`src/rtl/rpn_ctrl_pkg.sv`:
```
// Shared types and constants for the RPN stack controller.
// Holds FSM state, undo-history kind, ALU opcode values and flag bit positions.
package rpn_ctrl_pkg;

  typedef enum logic {
    StIdle,
    StExec
  } state_e;

  typedef enum logic [1:0] {
    HistNone,
    HistPush,
    HistOp
  } hist_e;

  localparam logic [1:0] OpAdd = 2'b00;
  localparam logic [1:0] OpSub = 2'b01;
  localparam logic [1:0] OpAnd = 2'b10;
  localparam logic [1:0] OpOr  = 2'b11;

  localparam int unsigned FlagN = 4;
  localparam int unsigned FlagZ = 3;
  localparam int unsigned FlagC = 2;
  localparam int unsigned FlagV = 1;
  localparam int unsigned FlagP = 0;

  localparam int unsigned NumFlags = 5;

endpackage

```
`src/rtl/operand_stack_regfile.sv`:
```
// Operand stack storage: DEPTH x WIDTH registers, two write ports, and
// combinational reads of the top two live entries selected by the current depth.
module operand_stack_regfile #(
  parameter int unsigned Width = 16,
  parameter int unsigned Depth = 4
) (
  input  logic                         clk_i,
  input  logic                         reset_i,
  input  logic [$clog2(Depth+1)-1:0]   depth_i,
  input  logic                         wa_en_i,
  input  logic [$clog2(Depth)-1:0]     wa_addr_i,
  input  logic [Width-1:0]             wa_data_i,
  input  logic                         wb_en_i,
  input  logic [$clog2(Depth)-1:0]     wb_addr_i,
  input  logic [Width-1:0]             wb_data_i,
  output logic [Width-1:0]             top_o,
  output logic [Width-1:0]             next_o
);

  localparam int unsigned DW = $clog2(Depth + 1);
  localparam int unsigned AW = $clog2(Depth);

  logic [Width-1:0] mem_q [Depth];
  logic [AW-1:0]    top_idx;
  logic [AW-1:0]    next_idx;

  always_ff @(posedge clk_i) begin
    if (reset_i) begin
      for (int i = 0; i < Depth; i++) begin
        mem_q[i] <= '0;
      end
    end else begin
      if (wa_en_i) mem_q[wa_addr_i] <= wa_data_i;
      if (wb_en_i) mem_q[wb_addr_i] <= wb_data_i;
    end
  end

  always_comb begin
    top_idx  = AW'(depth_i - DW'(1));
    next_idx = AW'(depth_i - DW'(2));
    top_o    = (depth_i == '0)     ? '0 : mem_q[top_idx];
    next_o   = (depth_i < DW'(2))  ? '0 : mem_q[next_idx];
  end

endmodule

```
`src/rtl/rpn_stack_controller.sv`:
```
// Stack-machine sequencer around a combinational ALU: push on enter, pop two and
// write back on op (two-cycle IDLE/EXEC), and a single-level undo of the last push or op.
module rpn_stack_controller
  import rpn_ctrl_pkg::*;
#(
  parameter int unsigned WIDTH = 16,
  parameter int unsigned DEPTH = 4
) (
  input  logic                         clk,
  input  logic                         reset,
  input  logic                         enter_pulse,
  input  logic                         op_pulse,
  input  logic                         undo_pulse,
  input  logic [WIDTH-1:0]             data_in,
  input  logic [1:0]                   opcode_in,
  input  logic [WIDTH-1:0]             alu_result,
  input  logic [4:0]                   alu_flags,
  output logic [WIDTH-1:0]             alu_a,
  output logic [WIDTH-1:0]             alu_b,
  output logic [1:0]                   alu_opcode,
  output logic [WIDTH-1:0]             top,
  output logic [$clog2(DEPTH+1)-1:0]   depth,
  output logic [4:0]                   flags,
  output logic                         busy,
  output logic                         error,
  output logic [2:0]                   status
);

  localparam int unsigned DW = $clog2(DEPTH + 1);
  localparam int unsigned AW = $clog2(DEPTH);
  localparam logic [DW-1:0] DepthMax = DW'(DEPTH);

  state_e           state_q, state_d;
  hist_e            hist_q, hist_d;
  logic [DW-1:0]    depth_q, depth_d;
  logic [WIDTH-1:0] saved_a_q, saved_a_d;
  logic [WIDTH-1:0] saved_b_q, saved_b_d;
  logic [4:0]       saved_flags_q, saved_flags_d;
  logic [4:0]       flags_q, flags_d;
  logic [WIDTH-1:0] alu_a_q, alu_a_d;
  logic [WIDTH-1:0] alu_b_q, alu_b_d;
  logic [1:0]       alu_opc_q, alu_opc_d;
  logic             error_q, error_d;

  logic             wa_en, wb_en;
  logic [AW-1:0]    wa_addr, wb_addr;
  logic [WIDTH-1:0] wa_data, wb_data;
  logic [WIDTH-1:0] rd_top, rd_next;

  operand_stack_regfile #(
    .Width (WIDTH),
    .Depth (DEPTH)
  ) u_stack (
    .clk_i     (clk),
    .reset_i   (reset),
    .depth_i   (depth_q),
    .wa_en_i   (wa_en),
    .wa_addr_i (wa_addr),
    .wa_data_i (wa_data),
    .wb_en_i   (wb_en),
    .wb_addr_i (wb_addr),
    .wb_data_i (wb_data),
    .top_o     (rd_top),
    .next_o    (rd_next)
  );

  always_ff @(posedge clk) begin
    if (reset) begin
      state_q       <= StIdle;
      hist_q        <= HistNone;
      depth_q       <= '0;
      saved_a_q     <= '0;
      saved_b_q     <= '0;
      saved_flags_q <= '0;
      flags_q       <= '0;
      alu_a_q       <= '0;
      alu_b_q       <= '0;
      alu_opc_q     <= '0;
      error_q       <= 1'b0;
    end else begin
      state_q       <= state_d;
      hist_q        <= hist_d;
      depth_q       <= depth_d;
      saved_a_q     <= saved_a_d;
      saved_b_q     <= saved_b_d;
      saved_flags_q <= saved_flags_d;
      flags_q       <= flags_d;
      alu_a_q       <= alu_a_d;
      alu_b_q       <= alu_b_d;
      alu_opc_q     <= alu_opc_d;
      error_q       <= error_d;
    end
  end

  always_comb begin
    state_d       = state_q;
    hist_d        = hist_q;
    depth_d       = depth_q;
    saved_a_d     = saved_a_q;
    saved_b_d     = saved_b_q;
    saved_flags_d = saved_flags_q;
    flags_d       = flags_q;
    alu_a_d       = alu_a_q;
    alu_b_d       = alu_b_q;
    alu_opc_d     = alu_opc_q;
    error_d       = error_q;
    wa_en         = 1'b0;
    wa_addr       = '0;
    wa_data       = '0;
    wb_en         = 1'b0;
    wb_addr       = '0;
    wb_data       = '0;

    unique case (state_q)
      StIdle: begin
        // Priority undo > op > enter; losers are simply dropped.
        if (undo_pulse) begin
          if (hist_q == HistPush) begin
            depth_d = depth_q - DW'(1);
            hist_d  = HistNone;
            error_d = 1'b0;
          end else if (hist_q == HistOp) begin
            // Result slot gets operand a back; b lands one above it.
            wa_en   = 1'b1;
            wa_addr = AW'(depth_q - DW'(1));
            wa_data = saved_a_q;
            wb_en   = 1'b1;
            wb_addr = AW'(depth_q);
            wb_data = saved_b_q;
            depth_d = depth_q + DW'(1);
            flags_d = saved_flags_q;
            hist_d  = HistNone;
            error_d = 1'b0;
          end else begin
            error_d = 1'b1;
          end
        end else if (op_pulse) begin
          if (depth_q >= DW'(2)) begin
            alu_a_d       = rd_next;
            alu_b_d       = rd_top;
            alu_opc_d     = opcode_in;
            saved_a_d     = rd_next;
            saved_b_d     = rd_top;
            saved_flags_d = flags_q;
            state_d       = StExec;
          end else begin
            error_d = 1'b1;
          end
        end else if (enter_pulse) begin
          if (depth_q < DepthMax) begin
            wa_en   = 1'b1;
            wa_addr = AW'(depth_q);
            wa_data = data_in;
            depth_d = depth_q + DW'(1);
            hist_d  = HistPush;
            error_d = 1'b0;
          end else begin
            error_d = 1'b1;
          end
        end
      end
      StExec: begin
        wa_en   = 1'b1;
        wa_addr = AW'(depth_q - DW'(2));
        wa_data = alu_result;
        flags_d = alu_flags;
        depth_d = depth_q - DW'(1);
        hist_d  = HistOp;
        error_d = 1'b0;
        state_d = StIdle;
      end
      default: state_d = StIdle;
    endcase
  end

  always_comb begin
    alu_a      = alu_a_q;
    alu_b      = alu_b_q;
    alu_opcode = alu_opc_q;
    top        = rd_top;
    depth      = depth_q;
    flags      = flags_q;
    busy       = (state_q == StExec);
    error      = error_q;
    status     = {error_q, (state_q == StExec), (hist_q != HistNone)};
  end

endmodule

```
`config.mk`:
```
export PLATFORM = ihp-sg13g2
export DESIGN_NAME = rpn_stack_controller
export DESIGN_NICKNAME = d
export VERILOG_FILES = /design/src/rtl/rpn_ctrl_pkg.sv /design/src/rtl/operand_stack_regfile.sv /design/src/rtl/rpn_stack_controller.sv
export SDC_FILE = /design/constraint.sdc
export NUM_CORES = 1
export LEC_CHECK = 0
export BUFFER_PORTS_ARGS = -buffer_cell sg13g2_buf_2
export CAP_MARGIN = 20
export CORE_MARGIN = 24
export CORE_UTILIZATION = 30
export CTS_BUF_LIST = sg13g2_buf_8
export DETAILED_ROUTE_END_ITERATION = 10
export PLACE_DENSITY = 0.56
export RECOVER_POWER = 100
export SETUP_SLACK_MARGIN = 0.4
export SYNTH_ARGS = -nofsm -noshare
export SYNTH_HDL_FRONTEND = slang
export SYNTH_HIERARCHICAL = 1
export SYNTH_SLANG_ARGS = --single-unit
```
`constraint.sdc`:
```
create_clock -name clk -period 2.8 [get_ports clk]
set_clock_uncertainty 0.05 [all_clocks]
set_input_delay 0.28 -clock clk [delete_from_list [all_inputs] [get_ports clk]]
set_output_delay 0.28 -clock clk [all_outputs]
set_load 0.02 [all_outputs]
```
==> flow_metrics.py, run 1 <==
metrics = {
    "routing": {
        "drt-metal2-wl_um": 16850,
        "wl_metal3_um": 15690,
        "highest_layer": "Metal4",
        "vias": 6679,
        "vias_per_cell": 5.916,
        "route.detailed.drc": 0,
        "dr_wl_metal4_um": 1098,
        "ant_nets": 0,
        "wl_per_cell_um": 29.79,
        "drt_pass1_iterations": 4,
        "dr.first_iter.drc_count": 363,
        "wirelength_um": 33640,
    },
    "die": {
        "taps": 0,
        "rows": 54,
        "dieArea_um2": 66660,
        "die_w_um": 258.2,
        "die_y_um": 258.2,
        "core_area_um2": 42820,
        "ios": 107,
        "start_util": 0.3096,
    },
    "grt": {
        "antenna_found_initial": 0,
        "grt_pass1_vias": 7012,
        "globalRouteTotalUtil": 0.06730,
        "grt_pass1_wl_um": 50580,
        "globalRoute.totalOverflow": 0,
        "grt_start_max_net_pins": 17,
    },
    "placed_design": {
        "placed_area_um2": 14860,
        "dp_hpwl_um": 26220,
        "dp.cells": 1067,
        "dpl_worst_slack_ns": 0.7061,
        "port_buffers": 106,
        "place_congestion": 0.5142,
    },
    "clock_tree": {
        "cts_tree": "done",
        "postCtsSetupBuffers": 0,
        "clockBufferDepth": 3,
        "clkTransAtPathRegs_ns": 0.02,
        "clock_latency_ns": 0.30,
        "root_buffer": "buf_8",
        "htree_levels": 5,
        "cts_buffers": 49,
        "ctsHoldBuffers": 0,
        "cts_num_sinks": 115,
        "cts_resized": 0,
    },
    "sta": {
        "fmax_mhz": 466.4,
        "finalCritPeriodShare": 0.7657,
        "relSlewSlack": 0.7904,
        "period_minus_slack_ns": 2.144,
        "worstMarginPinSlew_ns": 0.5257,
        "setup_viol": 0,
        "rsz0062_at_grt": "false",
        "finalHoldViolCount": 0,
        "worst_slack_ns": 0.6560,
        "slew_viol_final": 0,
        "drv_fanout": 1,
        "fin_setup_tns_ns": 0,
        "holdWs_ns": 0.1039,
    },
    "worst_setup_path": {
        "cp.arrival_ns": 1.81,
        "crit_slowest_cell": "buf_1",
        "worstPathMaxFanout": 8,
        "critPathBufInv": 4,
        "critPathLaunchType": "register",
        "path_cells": "buf_1 -> buf_1 -> buf_1 -> mux2_1 -> nor2_1 -> nor3_1 -> buf_1",
        "criticalPathCategory": "register to output pin",
        "endpoint_kind": "output pin",
        "cp_common_cell": "buf_1",
        "max_stage_delay_ns": 0.27,
        "cp_top_family": "buffers and inverters",
        "required_ns": 2.47,
    },
    "pwr": {
        "power_frac_seq": 0.501,
        "p_leak_nw": 1737,
        "p_comb_frac": 0.072,
        "p_sw_frac": 0.1876,
        "switchingPower_uw": 843.5,
        "p_total_mw": 4.497,
        "p_clk_frac": 0.427,
        "internal_power_mw": 3.652,
        "power_density_nw_per_um2": 281.8,
        "ir_drop_v": 0.005099,
    },
    "synth": {
        "synth_area_per_cell_um2": 15.93,
        "synth_warnings": 4,
        "ys_ff_latch": 115,
        "synth.distinct_cells": 33,
        "synth-main-ff-cell": "dfrbpq_1",
        "synthCells": 832,
        "synth_top_area_frac": 0.4251,
        "synth_top_cell_by_area": "dfrbpq_1",
        "synth.most_common_cell": "mux2_1",
        "yosysSeqAreaShare": 0.4251,
        "synth_common_cells": "mux2_1 (124), dfrbpq_1 (115), nand2_1 (96)",
        "synth_area_leaders": "dfrbpq_1 (43%), mux2_1 (17%), a21oi_1 (6.4%)",
        "syn-cell-area_um2": 13250,
    },
    "layout": {
        "post-route-util": 0.3727,
        "fin_area_um2": 15960,
        "antenna_cells": 0,
        "nNetsFinal": 1162,
        "n_fill_cell": 2816,
        "drive_gt1_frac": 0.08503,
        "fin_cells": 1129,
        "areaGrowthSynthToFinish_pct": 20.41,
    },
    "worst_hold_path": {
        "hp-class": "primary input to register",
    },
    "flow_run": {
        "maxCapViolCount": 0,
    },
    "run_status": {
        "failed_checks": "fanout limit",
        "status": "finished with violations",
    },
}
routing by layer:
| layer | up-vias | global-route usage |
|---|---|---|
| Metal1 | 3415 | - |
| Metal2 | 3087 | 0.1589 |
| Metal3 | 177 | 0.1135 |
| Metal4 | 0 | 0.001375 |
| Metal5 | - | 0 |
final cells by class:
| class | instances | area (µm²) | share of cell area |
|---|---|---|---|
| clock buffers | 49 | 1156 | 0.07242 |
| tie cells | 115 | 834.6 | 0.05230 |
| inverters | 45 | 246.8 | 0.01546 |
| clock inverters | 13 | 70.76 | 0.004434 |
| multi-input cells | 594 | 6501 | 0.4073 |
| flip-flops and latches | 115 | 5634 | 0.3530 |
| repair buffers | 198 | 1517 | 0.09504 |
kinds of logic after synthesis:
logic type             count (synthesis)  share of synthesized area
AND/OR/NAND/NOR                      281                     0.1806
XOR/XNOR                               1                   0.001095
flip-flops                           115                     0.4251
buffers and inverters                121                    0.08310
multiplexers                         125                     0.1726
AO/OA/AOI/OAI                        187                     0.1364
other                                  2                   0.001095
power groups by stage:
| stage | Sequential, mW | Combinational [mW] | Clock, mW |
|---|---|---|---|
| floorplan | 2.27 | 0.220 | 0 |
| global placement | 2.27 | 0.326 | 0 |
| detailed placement | 2.27 | 0.327 | 0 |
| CTS | 2.25 | 0.328 | 1.94 |
| global route | 2.26 | 0.360 | 2.03 |
| finish | 2.25 | 0.323 | 1.92 |
cells in the final DEF (no fill, tap or decap), drive strengths merged:
cell type	netlist	final
and3	1	1
mux4	1	1
nand3	6	6
a21oi	93	93
nand2b	16	16
mux2	124	124
or2	18	18
nand4	17	17
dfrbpq	115	115
tiehi	2	115
or3	1	1
xor2	1	1
nor3	12	12
and2	20	20
o21ai	48	48
nand2	96	96
nand3b	4	4
a221oi	7	7
inv	45	58
and4	1	1
nor2b	55	55
buf	76	247
a22oi	37	37
a21o	2	2
nor2	33	33
nor4	1	1
worst min-delay path, cell delays in order:
cell	delay (ns)
buf_2	0.06
nand2_1	0.03
a21oi_1	0.05
final timing paths:
check,end,slack [ns],startpoint,cells after the start
worst max-delay path,top[6],0.66,depth[1],7
worst min-delay path,alu_opcode[1],0.10,opcode_in[1],3
worst max register to register,u_stack/mem_q[3][7],0.73,hist_q[1],10
worst min register to register,alu_opcode[1],0.25,alu_opcode[1],2
registers in the layout (all words and copies together), names as in the netlist:
| name | cells |
|---|---|
| depth | 3 |
| hist_q | 2 |
| alu_a | 16 |
| error | 1 |
| busy | 1 |
| flags | 5 |
| alu_opcode | 2 |
| alu_b | 16 |
| u_stack/mem_q | 64 |
| saved_flags_q | 5 |
Power figures use the tool's default switching activity.
==> run 2, diff against run 1 <==
- PLACE_DENSITY: 0.56 -> 0.58
- clock period: 2.8 -> 1.8 ns (I/O delays scaled with it)
==> flow_metrics.py, run 2 (synthesis gave the netlist of run 1 again) <==
metrics = {
    "routing": {
        "dr.first_iter.drc_count": 395,
        "vias_per_cell": 5.663,
        "ant_nets": 0,
        "drt-metal2-wl_um": 18300,
        "wirelength_um": 35120,
        "vias": 6982,
        "drt_pass1_iterations": 4,
        "wl_per_cell_um": 28.48,
        "dr_wl_metal4_um": 1239,
        "wl_metal3_um": 15580,
        "route.detailed.drc": 0,
    },
    "worst_setup_path": {
        "critPathLaunchType": "register",
        "worstPathMaxFanout": 8,
        "critPathBufInv": 3,
        "cp.arrival_ns": 1.72,
        "endpoint_kind": "register",
        "criticalPathCategory": "register to register",
        "cp_common_cell": "buf_4",
        "path_cells": "nand3b_1 -> nor2_1 -> buf_8 -> and2_1 -> and4_1 -> buf_4 -> buf_4 -> a21oi_2 -> a22oi_1",
        "required_ns": 1.92,
        "max_stage_delay_ns": 0.21,
        "crit_slowest_cell": "nor2_1",
        "cp_top_family": "simple AND/OR/NAND/NOR gates",
    },
    "layout": {
        "areaGrowthSynthToFinish_pct": 38.18,
        "post-route-util": 0.4277,
        "drive_gt1_frac": 0.2044,
        "largest_reg_flops": 64,
        "layout_common_cells": "buf_1 (156), mux2_1 (124), tiehi (115)",
        "nNetsFinal": 1264,
        "antenna_cells": 0,
        "mostFrequentLayoutCell": "buf_1",
        "regMostFlops": "u_stack/mem_q",
    },
    "sta": {
        "slew_viol_final": 0,
        "relSlewSlack": 0.8617,
        "period_minus_slack_ns": 1.609,
        "fmax_mhz": 621.6,
        "finalCritPeriodShare": 0.8937,
        "drv_fanout": 1,
        "fin_setup_tns_ns": 0,
        "setup_viol": 0,
        "finalHoldViolCount": 0,
        "rsz0062_at_grt": "true",
        "worstMarginPinSlew_ns": 0.3468,
    },
    "clock_tree": {
        "cts_num_sinks": 115,
        "htree_levels": 5,
        "clockBufferDepth": 3,
        "clock_latency_ns": 0.30,
        "cts_buffers": 49,
        "clkTransAtPathRegs_ns": 0.03,
        "cts_tree": "done",
        "root_buffer": "buf_8",
    },
    "die": {
        "rows": 54,
        "die_w_um": 258.2,
        "taps": 0,
        "start_util": 0.3096,
        "ios": 107,
        "core_area_um2": 42820,
        "die_y_um": 258.2,
        "dieArea_um2": 66660,
    },
    "grt": {
        "globalRouteTotalUtil": 0.06972,
        "antenna_found_initial": 0,
        "globalRoute.totalOverflow": 0,
        "use_metal4": 0.002291,
        "grt_start_max_net_pins": 17,
        "grt_pass1_wl_um": 52570,
        "grt.busiest_layer": "Metal2",
        "metal3_usage": 0.1122,
        "grt_pass1_vias": 7186,
        "grtUsagemetal2": 0.1706,
    },
    "pwr": {
        "p_leak_nw": 1648,
        "power_density_nw_per_um2": 396.9,
        "ir_drop_v": 0.01508,
    },
    "placed_design": {
        "place_congestion": 0.5103,
        "dp_hpwl_um": 26330,
        "port_buffers": 106,
    },
    "worst_hold_path": {
        "hp-class": "primary input to register",
    },
    "run_status": {
        "failed_checks": "fanout limit",
        "status": "finished with violations",
    },
    "flow_run": {
        "maxCapViolCount": 0,
    },
}
run 2: layer usage:
layer	up-vias	share of wire
Metal5	-	0
Metal2	3182	0.52
Metal4	0	0.035
Metal1	3626	-
Metal3	174	0.44
run 2: stage by stage:
| stage | hold WS [ns] | cell area, µm² | instances | setup slack [ns] | total power [mW] |
|---|---|---|---|---|---|
| after detailed placement | 0.2434 | 15220 | 1084 | 0.02997 | 4.069 |
| after global placement | 0.2371 | 15220 | 1084 | 0.07953 | 4.064 |
| after global routing | 0.01605 | 18310 | 1233 | 0.09668 | 7.495 |
| after CTS | 0.0007517 | 17970 | 1202 | 0.2955 | 7.217 |
| after floorplan | 0.2275 | 14380 | 945 | 0.2746 | 3.899 |
| final | 0.03018 | 18310 | 1233 | 0.1913 | 7.269 |
run 2: final timing paths:
path	from	slack, ns	endpoint	depth (start not counted)
min reg2reg	saved_flags_q[4]	0.25	saved_flags_q[4]	2
max	hist_q[0]	0.19	u_stack/mem_q[3][4]	9
max reg2reg	hist_q[0]	0.19	u_stack/mem_q[3][4]	9
min	alu_flags[4]	0.03	flags[4]	3
run 2: cell type report:
class                      instances  area [µm²]
multi-input combinational        594        6782
inverter                          45       250.4
sequential                       115        5641
clock inverter                    15       81.65
timing repair buffer             300        3569
tie                              115       834.6
clock buffer                      49        1156
fill                            2653       24500
run 2: power breakdown:
part	switching, mW	internal, mW
logic	0.393	0.385
clock network	0.969	2.01
registers	0.0138	3.49
run 2: worst register-to-register path, stage delays in order (launching register included):
cell      delay (ns)
dfrbpq_2        0.19
nand3b_1        0.17
nor2_1          0.21
buf_8           0.14
and2_1          0.13
and4_1          0.19
buf_4           0.13
buf_4           0.13
a21oi_2         0.04
a22oi_1         0.10
run 2: repair_timing:
item,4_1_cts,5_1_grt
setup buffers,49,30
pin swaps,30,33
hold buffers,5,1
gates resized for setup,149,45
hold endpoints to repair,5,1
endpoints found under the setup margin,109,120
